--- config.mk ---
export PLATFORM = ihp-sg13g2
export DESIGN_NAME = maquina_param
export DESIGN_NICKNAME = d
export VERILOG_FILES = /design/src/rtl/maquina_pkg.sv /design/src/rtl/umbral_regs.sv /design/src/rtl/maquina_param.sv
export SDC_FILE = /design/constraint.sdc
export NUM_CORES = 1
export LEC_CHECK = 0
export BUFFER_PORTS_ARGS = -buffer_cell sg13g2_buf_2
export CORE_ASPECT_RATIO = 0.6
export CORE_MARGIN = 22
export CORE_UTILIZATION = 35
export CTS_CLUSTER_SIZE = 4
export DETAILED_ROUTE_END_ITERATION = 8
export GPL_TIMING_DRIVEN = 0
export REMOVE_ABC_BUFFERS = 1
export SETUP_SLACK_MARGIN = 0.05
export SYNTH_ARGS = -nofsm -noshare
export SYNTH_HDL_FRONTEND = slang
export SYNTH_SLANG_ARGS = --single-unit
--- constraint.sdc ---
create_clock -name clk -period 1.1 [get_ports clk]
set_input_delay 0.165 -clock clk [delete_from_list [all_inputs] [get_ports clk]]
set_output_delay 0.165 -clock clk [all_outputs]
set_load 0.1 [all_outputs]
--- src/rtl/maquina_pkg.sv ---
// rtl/maquina_pkg.sv - shared state encoding, default sizes and pair indices for maquina_param
package maquina_pkg;

    localparam int STATE_W = 3;

    typedef enum logic [STATE_W-1:0] {
        ST_RESET  = 3'd0,
        ST_INIT   = 3'd1,
        ST_IDLE   = 3'd2,
        ST_ACTIVE = 3'd3,
        ST_ERROR  = 3'd4
    } state_e;

    localparam int DEF_NUM_FIFOS     = 5;
    localparam int DEF_UMB_W         = 5;
    localparam int DEF_NUM_UMB_PAIRS = 3;

    localparam int PAIR_MF = 0;
    localparam int PAIR_VC = 1;
    localparam int PAIR_D  = 2;

endpackage

--- src/rtl/umbral_regs.sv ---
// rtl/umbral_regs.sv - per-pair threshold capture registers and bajo<=alto consistency check
module umbral_regs
    import maquina_pkg::*;
#(
    parameter int UMB_W         = DEF_UMB_W,
    parameter int NUM_UMB_PAIRS = DEF_NUM_UMB_PAIRS
) (
    input  logic                           clk,
    input  logic                           reset,
    input  logic                           load,
    input  logic [NUM_UMB_PAIRS*UMB_W-1:0] alto_in,
    input  logic [NUM_UMB_PAIRS*UMB_W-1:0] bajo_in,
    output logic [NUM_UMB_PAIRS*UMB_W-1:0] alto_q,
    output logic [NUM_UMB_PAIRS*UMB_W-1:0] bajo_q,
    output logic                           cfg_valid
);

    logic [NUM_UMB_PAIRS-1:0] pair_ok;

    genvar k;
    generate
        for (k = 0; k < NUM_UMB_PAIRS; k++) begin : g_pair
            logic [UMB_W-1:0] alto_r;
            logic [UMB_W-1:0] bajo_r;

            always_ff @(posedge clk) begin
                if (reset) begin
                    alto_r <= '0;
                    bajo_r <= '0;
                end else if (load) begin
                    alto_r <= alto_in[k*UMB_W +: UMB_W];
                    bajo_r <= bajo_in[k*UMB_W +: UMB_W];
                end
            end

            assign alto_q[k*UMB_W +: UMB_W] = alto_r;
            assign bajo_q[k*UMB_W +: UMB_W] = bajo_r;
            // Checked on the incoming values: the INIT exit decision uses what is captured on that same edge.
            assign pair_ok[k] = (bajo_in[k*UMB_W +: UMB_W] <= alto_in[k*UMB_W +: UMB_W]);
        end
    endgenerate

    assign cfg_valid = &pair_ok;

endmodule

--- src/rtl/maquina_param.sv ---
// rtl/maquina_param.sv - FIFO supervisor FSM; optional error counter under MAQUINA_ERR_COUNT_EN
module maquina_param
    import maquina_pkg::*;
#(
    parameter int NUM_FIFOS     = DEF_NUM_FIFOS,
    parameter int UMB_W         = DEF_UMB_W,
    parameter int NUM_UMB_PAIRS = DEF_NUM_UMB_PAIRS
) (
    input  logic                           clk,
    input  logic                           reset,
    input  logic                           init,
    input  logic [NUM_UMB_PAIRS*UMB_W-1:0] umbral_alto,
    input  logic [NUM_UMB_PAIRS*UMB_W-1:0] umbral_bajo,
    input  logic [NUM_FIFOS-1:0]           fifo_empties,
    input  logic [NUM_FIFOS-1:0]           fifo_errors,
    output logic [NUM_UMB_PAIRS*UMB_W-1:0] umbral_alto_interno,
    output logic [NUM_UMB_PAIRS*UMB_W-1:0] umbral_bajo_interno,
    output logic                           error_out,
    output logic [NUM_FIFOS-1:0]           errors_out,
    output logic                           cfg_error_out,
    output logic                           active_out,
    output logic                           idle_out,
    output logic [STATE_W-1:0]             state_out
`ifdef MAQUINA_ERR_COUNT_EN
    ,
    output logic [7:0]                     err_count_out
`endif
);

    state_e               state;
    state_e               state_nxt;
    logic                 load;
    logic                 latch_en;
    logic                 cfg_set;
    logic                 cfg_valid;
    logic [NUM_FIFOS-1:0] errors_r;
    logic                 cfg_err_r;

    umbral_regs #(
        .UMB_W         (UMB_W),
        .NUM_UMB_PAIRS (NUM_UMB_PAIRS)
    ) u_umbral_regs (
        .clk       (clk),
        .reset     (reset),
        .load      (load),
        .alto_in   (umbral_alto),
        .bajo_in   (umbral_bajo),
        .alto_q    (umbral_alto_interno),
        .bajo_q    (umbral_bajo_interno),
        .cfg_valid (cfg_valid)
    );

    always_ff @(posedge clk) begin
        if (reset) begin
            state <= ST_RESET;
        end else begin
            state <= state_nxt;
        end
    end

    always_comb begin
        state_nxt = ST_RESET;
        load      = 1'b0;
        latch_en  = 1'b0;
        cfg_set   = 1'b0;
        case (state)
            ST_RESET: state_nxt = ST_INIT;
            ST_INIT: begin
                load = 1'b1;
                if (init) begin
                    state_nxt = ST_INIT;
                end else if (!cfg_valid) begin
                    state_nxt = ST_ERROR;
                    cfg_set   = 1'b1;
                end else begin
                    state_nxt = ST_IDLE;
                end
            end
            ST_IDLE, ST_ACTIVE: begin
                latch_en = 1'b1;
                // A FIFO error outranks a re-init request arriving on the same edge.
                if (|fifo_errors) begin
                    state_nxt = ST_ERROR;
                end else if (init) begin
                    state_nxt = ST_INIT;
                end else if (&fifo_empties) begin
                    state_nxt = ST_IDLE;
                end else begin
                    state_nxt = ST_ACTIVE;
                end
            end
            ST_ERROR: begin
                latch_en  = 1'b1;
                state_nxt = ST_ERROR;
            end
            default: state_nxt = ST_RESET;
        endcase
    end

    always_ff @(posedge clk) begin
        if (reset) begin
            errors_r  <= '0;
            cfg_err_r <= 1'b0;
        end else begin
            if (latch_en) begin
                errors_r <= errors_r | fifo_errors;
            end
            if (cfg_set) begin
                cfg_err_r <= 1'b1;
            end
        end
    end

`ifdef MAQUINA_ERR_COUNT_EN
    logic [7:0]           err_count;
    logic [NUM_FIFOS-1:0] new_bits;
    logic [8:0]           err_sum;

    assign new_bits = fifo_errors & ~errors_r;
    assign err_sum  = {1'b0, err_count} + 9'($countones(new_bits));

    always_ff @(posedge clk) begin
        if (reset) begin
            err_count <= '0;
        end else if (latch_en) begin
            err_count <= err_sum[8] ? 8'hFF : err_sum[7:0];
        end
    end

    assign err_count_out = err_count;
`endif

    assign errors_out    = errors_r;
    assign cfg_error_out = cfg_err_r;
    assign error_out     = (state == ST_ERROR);
    assign active_out    = (state == ST_ACTIVE);
    assign idle_out      = (state == ST_IDLE);
    assign state_out     = state;

endmodule

After elaboration in Yosys (flattened, before gate mapping)
Cells that the tools add are included.

Bits in registers: 39. Input port bits: 43. Output and inout bits: 42.

Order comparisons: 3. Equal/unequal tests: 4. Multiplexer cells: 11. Bitwise logic cells: 1. Reduce and logical (&&, ||, !) cells: 6.

Operators with widths (count): $le 5x5->1 (3); $pmux 3 s4 (1); $mux 3 (3); $eq 3x2->1 const B (2); $mux 1 (6); $or 5x5->5 (1); $reduce_and 5->1 (1); $reduce_or 5->1 (1); $eq 3x1->1 const B (1); $eq 3x3->1 const B (1); $logic_not 3->1 (1); $reduce_and 3->1 (1); $reduce_or 3->1 (1); $mux 2 (1); $reduce_or 2->1 (1).

Logic depth before layout (Yosys ltp)
Gate-level depths: netlist of run 1.

Depth after elaboration: 5. Depth in mapped cells: 6. Gate-level depth less buffers: 6.

Modules after synthesis
From an unflattened synthesis of run 1, not the netlist that was laid out.

Cell total of the unflattened synthesis: 222. Area total of the unflattened synthesis: 3505.2 sq um.

By module, submodules not included: umbral_regs (instances 1, cells an instance 176, area each 2706.9 sq um, seq. area each 1469.7 sq um); maquina_param (instances 1, cells an instance 46, area each 798.3 sq um, seq. area each 440.9 sq um).

Worst setup path after synthesis of run 1
OpenSTA, ideal clock, no wires.

Path kind: flip-flop to output port. Start: register state[1], in the netlist state_out[1]. End: output idle_out. Arrival: 1.366 ns. Setup slack: -0.431 ns. Stages on the path, launching flop included: 4. Cells stage by stage: dfrbpq_1 > buf_2 > nand2b_1 > nor2_1.

Word-level cells in the longest chain between the ends: 1.

RTL lines: start, declared (line maquina_param.sv:30) `state_e state;`; start signal, assigned (line maquina_param.sv:57) `state <= state_nxt;`; $eq 3x2->1 (line maquina_param.sv:137) `assign idle_out = (state == ST_IDLE);`; end, declared (line maquina_param.sv:22) `output logic idle_out,`.

No other way between the ends.

Final worst setup path of run 1
Start: register state[1], in the netlist state_out[1]. End: output active_out.

Word-level cells in the longest chain between the ends: 1.

RTL lines: $eq 3x2->1 (line maquina_param.sv:136) `assign active_out = (state == ST_ACTIVE);`; end, declared (line maquina_param.sv:21) `output logic active_out,`.

No other way between the ends.

==> out/results.tsv, run 1 <==
metric	value	unit
pins over their fanout limit	0	
Hold Fails Final Rpt	0	
crit end category	primary output	
Metal3 WL post-DR	4522	um
synthesized instance count	226	
Setup Slack @ Placement	-0.1455	ns
average detailed-routed wire length per instance	24.51	um
aggregate global-route resource usage	5.975	%
sequential-to-total area share from yosys stat	54.50	%
vias in the first global route	2107	
Tapcells	0	
total power draw	3.542	mW
maximum clock path buffer count	2	
initial cell density of the core	35.91	%
leading cell types by total area after synthesis	sg13g2_dfrbpq_1 (55%), sg13g2_nand2_1 (13%), sg13g2_a21oi_1 (10%), sg13g2_nand2b_1 (3.4%), sg13g2_o21ai_1 (2.1%)	
detailed-routing wirelength on Metal2	4470	um
total inserted antenna cells	0	
flop and latch count out of synthesis	39	
Max Cap Viol	0	
measured slew at the worst slew-check pin	0.2285	ns
Setup Crit Path Kind	reg2out	
clock sink count	39	
layout cell share with drive strength beyond 1	31.81	%
Post-synth top flop	sg13g2_dfrbpq_1	
number of hold buffers added after CTS	0	
largest net degree at the start of global routing	9	
Mean Syn Cell Area	15.51	um^2
TNS Setup	0	ns
required time worst endpoint	0.94	ns
standard-cell row count	20	
area of the mapped netlist	3505	um^2
most frequent cell after synthesis	sg13g2_nand2_1	
power per cell area	718.5	nW/um^2
Root Driver	sg13g2_buf_4	
I/O Buffers	84	
antenna violations before repair	0	
static leakage	325.5	nW
number of nets with antenna violations after detailed routing	0	
min-delay worst type	in2reg	
total Metal4 wirelength after detailed routing	84	um
die height	121.5	um
number of DRC violations after detailed-routing iteration 0	67	
run status	finished, final reports clean	
top cells by count, synth	sg13g2_nand2_1 (62), sg13g2_a21oi_1 (40), sg13g2_dfrbpq_1 (39), sg13g2_nand2b_1 (13), sg13g2_inv_1 (10)	
via count	1875	
critical path peak fanout	6	
number of ports placed on the die boundary	85	
remaining design rule violation count	0	
setup repair after global routing missed its margin	true	
arrival time worst endpoint	0.86	ns
horizontal extent of the die	173.2	um
maximum clock rate	0.9787	GHz
clock-pin slew reported for the worst setup and hold paths after clock tree synthesis	0.04	ns
startpoint kind of the worst setup timing path	flop	
Final nets	415	
length of the first detailed-routing pass in iterations	4	
highest metal layer with signal wires	Metal5	
Worst IR Drop VDD	5601	uV
final worst hold slack	0.1100	ns
Setup WS post-layout	0.07827	ns
Layout Area Growth over Synthesis	40.63	%
final setup vio count	0	
Post-Route WL	9092	um
minimum period implied by the final worst setup slack	1.022	ns
portion of synthesized cell area occupied by the leading cell type	54.50	%
Core Box Area	9761	um^2
clock latency on the worst-skew pair	0.23	ns
aggregate global routing overflow	0	
slew margin rel.	90.89	%
total half-perimeter wirelength after legalization and detailed placement	7434	um
RePlAce Congestion	0.5683	
library cell occupying the most area in the post-synthesis netlist	sg13g2_dfrbpq_1	
count of distinct cell types in the synthesized netlist	25	
number of levels in the clock H-tree	3	
area of the die	21050	um^2
wire length of the first global-routing pass	13770	um
Syn. warnings	1	
number of vias per cell	5.054	
Num CTS Buffers	9	
clock tree from TritonCTS	built	
worst clock skew on the final layout	0.003498	ns
final worst-path cycle share	92.88	%
core utilization of the finished layout	50.50	%
max-slew violations	0	
[final timing paths]
path / start / endpoint / slack (ns) / cells past startpoint
setup / recovery: state_out[1] / active_out / 0.08 / 4
hold / removal: umbral_alto[5] / u_umbral_regs.g_pair[1].alto_r[0] / 0.11 / 3
setup reg to reg: state_out[2] / state_out[1] / 0.08 / 5
hold reg to reg: errors_out[1] / errors_out[1] / 0.29 / 2
[cells by family after synthesis]
family                 share of synthesized area [%]
AOI/OAI and AO/OA                              15.11
other                                         0.2070
buffers and inverters                          4.607
DFF                                            54.50
and+or+nand+nor                                25.57
[report_power, final]
| group | total (mW) | switching (mW) | internal (mW) |
|---|---|---|---|
| Combinational | 0.838 | 0.599 | 0.239 |
| Sequential | 2.09 | 0.0357 | 2.05 |
| Clock | 0.619 | 0.316 | 0.302 |
| Total | 3.54 | 0.951 | 2.59 |
[placed cells by master, fill, tap and decap left out, types with 3 or more instances in the layout]
cell and count:
sg13g2_buf_2 83, sg13g2_nand2_1 62, sg13g2_a21oi_1 40, sg13g2_tiehi 39, sg13g2_dfrbpq_1 36, sg13g2_buf_4 14
sg13g2_buf_1 14, sg13g2_nand2b_1 12, sg13g2_inv_1 11, sg13g2_nor2_1 8, sg13g2_o21ai_1 8, sg13g2_buf_8 7
sg13g2_nand2b_2 4, sg13g2_a221oi_1 4, sg13g2_nor3_1 4, sg13g2_nor2b_1 3, sg13g2_dfrbpq_2 3
[per-layer routing]
layer	track usage (%)	up-vias
Metal3	11.00	14
Metal1	-	1032
Metal5	0	-
Metal4	0	2
Metal2	13.16	827
[registers in the layout (all words and copies together) (netlist names)]
register / cells
u_umbral_regs.g_pair.alto_r: 15
u_umbral_regs.g_pair.bajo_r: 15
errors_out: 5
state_out: 3
cfg_error_out: 1
[what timing repair did]
item	in CTS	in global routing
setup buffers	1	9
setup endpoints to repair	23	22
resized for setup	23	12
pin swaps	1	3
hold endpoints to repair	0	0
[per-stage QoR]
| stage | cell area [um^2] | cells |
|---|---|---|
| 2_1_floorplan | 3681 | 252 |
| 3_3_place_gp | 4443 | 336 |
| 3_5_place_dp | 4552 | 351 |
| 4_1_cts | 4779 | 362 |
| 5_1_grt | 4930 | 371 |
| 6_report | 4930 | 371 |
[worst max-delay path, stage by stage (launching register included)]
cell	delay (ns)
sg13g2_dfrbpq_2	0.21
sg13g2_buf_8	0.08
sg13g2_nor2b_2	0.11
sg13g2_and2_1	0.12
sg13g2_buf_8	0.11
[area by class of cell]
| class | instances | area [um^2] |
|---|---|---|
| Tie cell | 39 | 283.0 |
| Timing Repair Buffer | 109 | 1092 |
| Clock buffer | 9 | 130.6 |
| Clock inverter | 1 | 5.443 |
| Inverter | 11 | 61.69 |
| Fill cell | 599 | 4832 |
| Multi-Input combinational cell | 163 | 1441 |
| Sequential cell | 39 | 1916 |
Power figures use the tool's default switching activity.
==> inputs of run 2 (changes only) <==
- CORE_UTILIZATION: 35 -> 25
==> run 2 against run 1 <==
Effect of this change:
- clock skew fell by 0.00071 ns
- first-iteration DRC count decreased by 37%
- clock-buffer cell count unchanged
- combinational power fell by 1%
- core utilization shrank 15 points
- cell count shrank 0.54%
- worst hold slack better by 0.057 ns
- die area up 27%
- via count down 1.6%
- global-route usage fell by 1.1 points
- sequential power is essentially flat
- critical path depth is 1 higher
- highest routed layer is now Metal4
==> out/results.tsv, run 2 (synthesis gave the netlist of run 1 again) <==
metric	value	unit	change
end of the worst register-to-register path	state_out[1]		
CP Capture Point	state_out[1]		
cell breakdown of the critical path	nand2b_2 > or2_2 > buf_8 > or4_1 > a21oi_2		
min-delay worst type	in2reg		
max-slew violations	0		unchanged
worst clock skew on the final layout	0.002791	ns	-0.0007071 ns
clock sink count	39		unchanged
Root Driver	sg13g2_buf_8		
power per cell area	790.5	nW/um^2	+10%
horizontal extent of the die	196.9	um	+14%
Core Box Area	13850	um^2	+42%
crit end category	flop		
I/O Buffers	84		unchanged
Metal3 global-route usage	8.228	%	-2.8 points
total power draw	3.915	mW	+11%
Final nets	413		-0.48%
setup slack on the worst flop-to-flop path	0.1	ns	+0.02 ns
run status	finished, final reports clean		
Slowest cell on crit path	sg13g2_or4_1		
aggregate global routing overflow	0		unchanged
critical path depth in cells	5		+1
max incr delay on CP	0.21	ns	about the same
Metal2 Use GR	11.71	%	-1.5 points
arrival time worst endpoint	1.06	ns	+0.20 ns
clock latency on the worst-skew pair	0.17	ns	-0.06 ns
initial cell density of the core	25.31	%	-11 points
number of nets with antenna violations after detailed routing	0		unchanged
Num CTS Buffers	9		unchanged
pins over their fanout limit	0		unchanged
length of the first detailed-routing pass in iterations	4		unchanged
clock-pin slew reported for the worst setup and hold paths after clock tree synthesis	0.03	ns	about the same
average detailed-routed wire length per instance	25.84	um	+5.4%
aggregate global-route resource usage	4.871	%	-1.1 points
GR peak layer	Metal2		
count of cells along the worst register-to-register path	5		unchanged
number of levels in the clock H-tree	3		unchanged
remaining design rule violation count	0		unchanged
maximum clock path buffer count	2		unchanged
required time worst endpoint	1.15	ns	+0.21 ns
R2R Path Start	state_out[2]		
GR Util Metal4	0	%	unchanged
Layout Area Growth over Synthesis	41.30	%	
area of the die	26720	um^2	+27%
Post-Route WL	9535	um	+4.9%
final worst hold slack	0.1665	ns	+0.05651 ns
total half-perimeter wirelength after legalization and detailed placement	7841	um	+5.5%
number of vias per cell	5.000		-1.1%
critical path peak fanout	7		+1
slew margin rel.	90.96	%	about the same
setup repair after global routing missed its margin	false		
number of DRC violations after detailed-routing iteration 0	42		-37%
total inserted antenna cells	0		unchanged
Crit. Startpoint	state_out[2]		
wire length of the first global-routing pass	13850	um	+0.52%
clock tree from TritonCTS	built		
number of hold buffers added after CTS	0		unchanged
highest-count cells in the layout ignoring fill and taps	sg13g2_buf_2 (86), sg13g2_nand2_1 (62), sg13g2_a21oi_1 (40), sg13g2_tiehi (39), sg13g2_dfrbpq_1 (36)		
via count	1845		-1.6%
final setup vio count	0		unchanged
Tapcells	0		unchanged
startpoint kind of the worst setup timing path	flop		
vias in the first global route	2000		-5.1%
RePlAce Congestion	0.5438		-4.3%
die height	135.7	um	+12%
static leakage	575.8	nW	+77%
measured slew at the worst slew-check pin	0.2268	ns	-0.001772 ns
antenna violations before repair	0		unchanged
layout cell share with drive strength beyond 1	31.71	%	-0.099 points
Worst IR Drop VDD	10900	uV	+95%
largest net degree at the start of global routing	9		unchanged
Hold Fails Final Rpt	0		unchanged
Setup Crit Path Kind	reg2reg		
category of cells accounting for the largest share of critical-path delay	simple AND/OR/NAND/NOR gates		
number of ports placed on the die boundary	85		unchanged
standard-cell row count	24		+20%
Max Cap Viol	0		unchanged
maximum clock rate	0.9968	GHz	+1.8%
final worst-path cycle share	91.20	%	-1.7 points
minimum period implied by the final worst setup slack	1.003	ns	-0.01852 ns
buffering stage count on the worst path with inverters included	1		-1
core utilization of the finished layout	35.77	%	-15 points
leading cell type in the layout, fill and taps excluded	sg13g2_buf_2		
-- run 2: cell types whose count changed in the layout (fill, tap and decap cells not counted), sizes merged --
cell  before  now
buf      118  116
-- run 2: how the worst min path moves through the flow --
stage              startpoint                           endpoint  slack [ns]  cells past startpoint
2_1_floorplan           reset  u_umbral_regs.g_pair[0].alto_r[0]        0.22                      1
3_3_place_gp    errors_out[4]                      errors_out[4]        0.28                      2
3_5_place_dp    errors_out[2]                      errors_out[2]        0.28                      2
4_1_cts        umbral_alto[3]  u_umbral_regs.g_pair[0].alto_r[3]        0.15                      3
5_1_grt        umbral_bajo[6]  u_umbral_regs.g_pair[1].bajo_r[1]        0.15                      3
6_report       umbral_alto[3]  u_umbral_regs.g_pair[0].alto_r[3]        0.17                      3
-- run 2: timing repair --
item	CTS	global route
setup endpoints to repair	33	24
resized for setup	21	7
setup buffers	2	4
pin swaps	2	2
-- run 2: metal layers --
| metal | vias to the layer above | routed length, um |
|---|---|---|
| Metal5 | - | 0 |
| Metal2 | 796 | 5059 |
| Metal4 | 0 | 125 |
| Metal1 | 1031 | - |
| Metal3 | 18 | 4349 |
-- run 2: area by class of cell --
type	instances	area (um^2)
Inverter	11	61.69
Sequential cell	39	1916
Timing Repair Buffer	107	1036
Tie cell	39	283.0
Clock buffer	9	212.3
Multi-Input combinational cell	163	1439
Fill cell	927	8894
Clock inverter	1	5.443
-- run 2: per-stage QoR --
step | worst slack (ns) | TNS, ns | std cells | cell area [um^2]
floorplan | -0.5627 | -17.17 | 252 | 3681
finish | 0.09679 | 0 | 369 | 4953
detailed placement | -0.2821 | -4.932 | 354 | 4574
CTS | 0.05837 | 0 | 365 | 4888
global placement | -0.8112 | -23.45 | 336 | 4443
global route | 0.04046 | 0 | 369 | 4953
-- run 2: power breakdown --
group | switching [mW] | internal, mW
Sequential | 0.0360 | 2.06
Clock | 0.390 | 0.603
Combinational | 0.605 | 0.225
-- run 2: tightest hold or removal path: stages --
cell and delay [ns]:
sg13g2_buf_2 0.06, sg13g2_nand2_1 0.03, sg13g2_a21oi_1 0.05
==> inputs of run 3 (changes only) <==
==> constraint.sdc (replaced) <==
create_clock -name clk -period 1.1 [get_ports clk]
set_input_delay 0.22 -clock clk [delete_from_list [all_inputs] [get_ports clk]]
set_output_delay 0.22 -clock clk [all_outputs]
set_load 0.1 [all_outputs]
==> run 3 against run 2 <==
Effect of this change:
- sequential power about the same
- fmax down 3.0%
- power up 0.16%
- combinational power up 0.7%
- critical path depth down 1
==> out/results.tsv, run 3 (synthesis gave the netlist of run 1 again) <==
metric	value	unit	change
run status	finished, final reports clean		
highest-count cells in the layout ignoring fill and taps	sg13g2_buf_2 (85), sg13g2_nand2_1 (62), sg13g2_a21oi_1 (39), sg13g2_tiehi (39), sg13g2_dfrbpq_1 (36)		
TNS Setup	0	ns	unchanged
maximum clock path buffer count	2		unchanged
required time worst endpoint	0.88	ns	-0.27 ns
largest net degree at the start of global routing	9		unchanged
final setup vio count	0		unchanged
standard-cell row count	24		unchanged
setup repair after global routing missed its margin	true		
aggregate global routing overflow	0		unchanged
max-slew violations	0		unchanged
clock tree from TritonCTS	built		
length of the first detailed-routing pass in iterations	4		unchanged
total inserted antenna cells	0		unchanged
number of levels in the clock H-tree	3		unchanged
number of vias per cell	4.981		-0.38%
critical path peak fanout	7		unchanged
measured slew at the worst slew-check pin	0.2268	ns	+0.000001669 ns
Final nets	417		+0.97%
area taken by multi-input logic gates	1452	um^2	+0.88%
Setup Crit Path Kind	reg2out		
crit end category	primary output		
setup slack on the worst flop-to-flop path	0.09	ns	about the same
clock latency on the worst-skew pair	0.17	ns	about the same
number of fill cells in the layout	927		unchanged
power per cell area	784.2	nW/um^2	-0.79%
Hold Fails Final Rpt	0		unchanged
Setup Slack @ Placement	-0.2821	ns	unchanged
leading cell type in the layout, fill and taps excluded	sg13g2_buf_2		
pins over their fanout limit	0		unchanged
average detailed-routed wire length per instance	26.04	um	+0.77%
min-delay worst type	in2reg		
horizontal extent of the die	196.9	um	unchanged
worst clock skew on the final layout	0.002966	ns	+0.0001748 ns
final worst-path cycle share	93.97	%	+2.8 points
initial cell density of the core	25.31	%	unchanged
Setup WS post-layout	0.06630	ns	-0.03050 ns
aggregate global-route resource usage	4.908	%	+0.037 points
Tapcells	0		unchanged
startpoint kind of the worst setup timing path	flop		
slew margin rel.	90.96	%	unchanged
number of ports placed on the die boundary	85		unchanged
Layout Area Growth over Synthesis	42.65	%	
Max Cap Viol	0		unchanged
via count	1858		+0.70%
number of nets with antenna violations after detailed routing	0		unchanged
Post-Route WL	9713	um	+1.9%
Core Box Area	13850	um^2	unchanged
remaining design rule violation count	0		unchanged
antenna violations before repair	0		unchanged
Root Driver	sg13g2_buf_8		
clock-pin slew reported for the worst setup and hold paths after clock tree synthesis	0.03	ns	about the same
area of the die	26720	um^2	unchanged
minimum period implied by the final worst setup slack	1.034	ns	+0.03050 ns
die height	135.7	um	unchanged
static leakage	572.8	nW	-0.52%
clock sink count	39		unchanged
Num CTS Buffers	9		unchanged
I/O Buffers	84		unchanged
arrival time worst endpoint	0.81	ns	-0.25 ns
register cell area after layout	1916	um^2	unchanged
maximum clock rate	0.9674	GHz	-3.0%
Worst IR Drop VDD	10910	uV	+0.14%
number of DRC violations after detailed-routing iteration 0	63		+50%
layout cell share with drive strength beyond 1	32.17	%	+0.46 points
RePlAce Congestion	0.5438		unchanged
total half-perimeter wirelength after legalization and detailed placement	7841	um	unchanged
wire length of the first global-routing pass	13970	um	+0.89%
vias in the first global route	2010		+0.50%
[run 3: path summary, 6_finish.rpt]
kind,from,end,depth (start not counted)
min,umbral_alto[3],u_umbral_regs.g_pair[0].alto_r[3],3
max reg2reg,state_out[2],state_out[1],5
max,state_out[2],idle_out,4
min reg2reg,errors_out[2],errors_out[2],2
[run 3: per-stage QoR]
| step | util (%) | hold slack, ns | cells | power [mW] | area (um^2) |
|---|---|---|---|---|---|
| 6_report | 36.11 | 0.2218 | 373 | 3.922 | 5000 |
| 4_1_cts | 35.52 | 0.2067 | 368 | 3.952 | 4919 |
| 3_3_place_gp | 32.09 | 0.2756 | 336 | 2.863 | 4443 |
| 2_1_floorplan | - | 0.2727 | 252 | 2.641 | 3681 |
| 5_1_grt | 36.11 | 0.2034 | 373 | 4.081 | 5000 |
| 3_5_place_dp | 33.03 | 0.2801 | 354 | 2.901 | 4574 |
[run 3: what timing repair did]
action | 4_1_cts | 5_1_grt
pin swaps | 2 | 2
hold buffers | 0 | 0
setup buffers | 5 | 5
endpoints found under the setup margin | 34 | 22
gates resized for setup | 24 | 8
[run 3: area by class of cell]
cell class | count | share of cell area [%]
clock buffer | 9 | 4.245
clock inverter | 1 | 0.1089
inverter | 11 | 1.234
multi-input combinational | 163 | 29.03
sequential | 39 | 38.32
tie | 39 | 5.660
timing repair buffer | 111 | 21.41
[run 3: metal layers]
| metal | up-vias | GRT usage, % | wire (um) |
|---|---|---|---|
| Metal2 | 808 | 11.87 | 5258 |
| Metal3 | 14 | 8.241 | 4373 |
| Metal1 | 1036 | - | - |
| Metal4 | 0 | 0 | 81 |
| Metal5 | - | 0 | 0 |
[run 3: worst max-delay path, cell delays in order, from the launching register on]
cell,delay [ns]
sg13g2_dfrbpq_2,0.20
sg13g2_buf_1,0.08
sg13g2_nand2b_1,0.15
sg13g2_nor2_2,0.09
sg13g2_buf_8,0.12
[run 3: report_power, final]
part	switching [mW]	internal, mW
Combinational	0.608	0.229
Clock	0.389	0.603
Sequential	0.0367	2.06
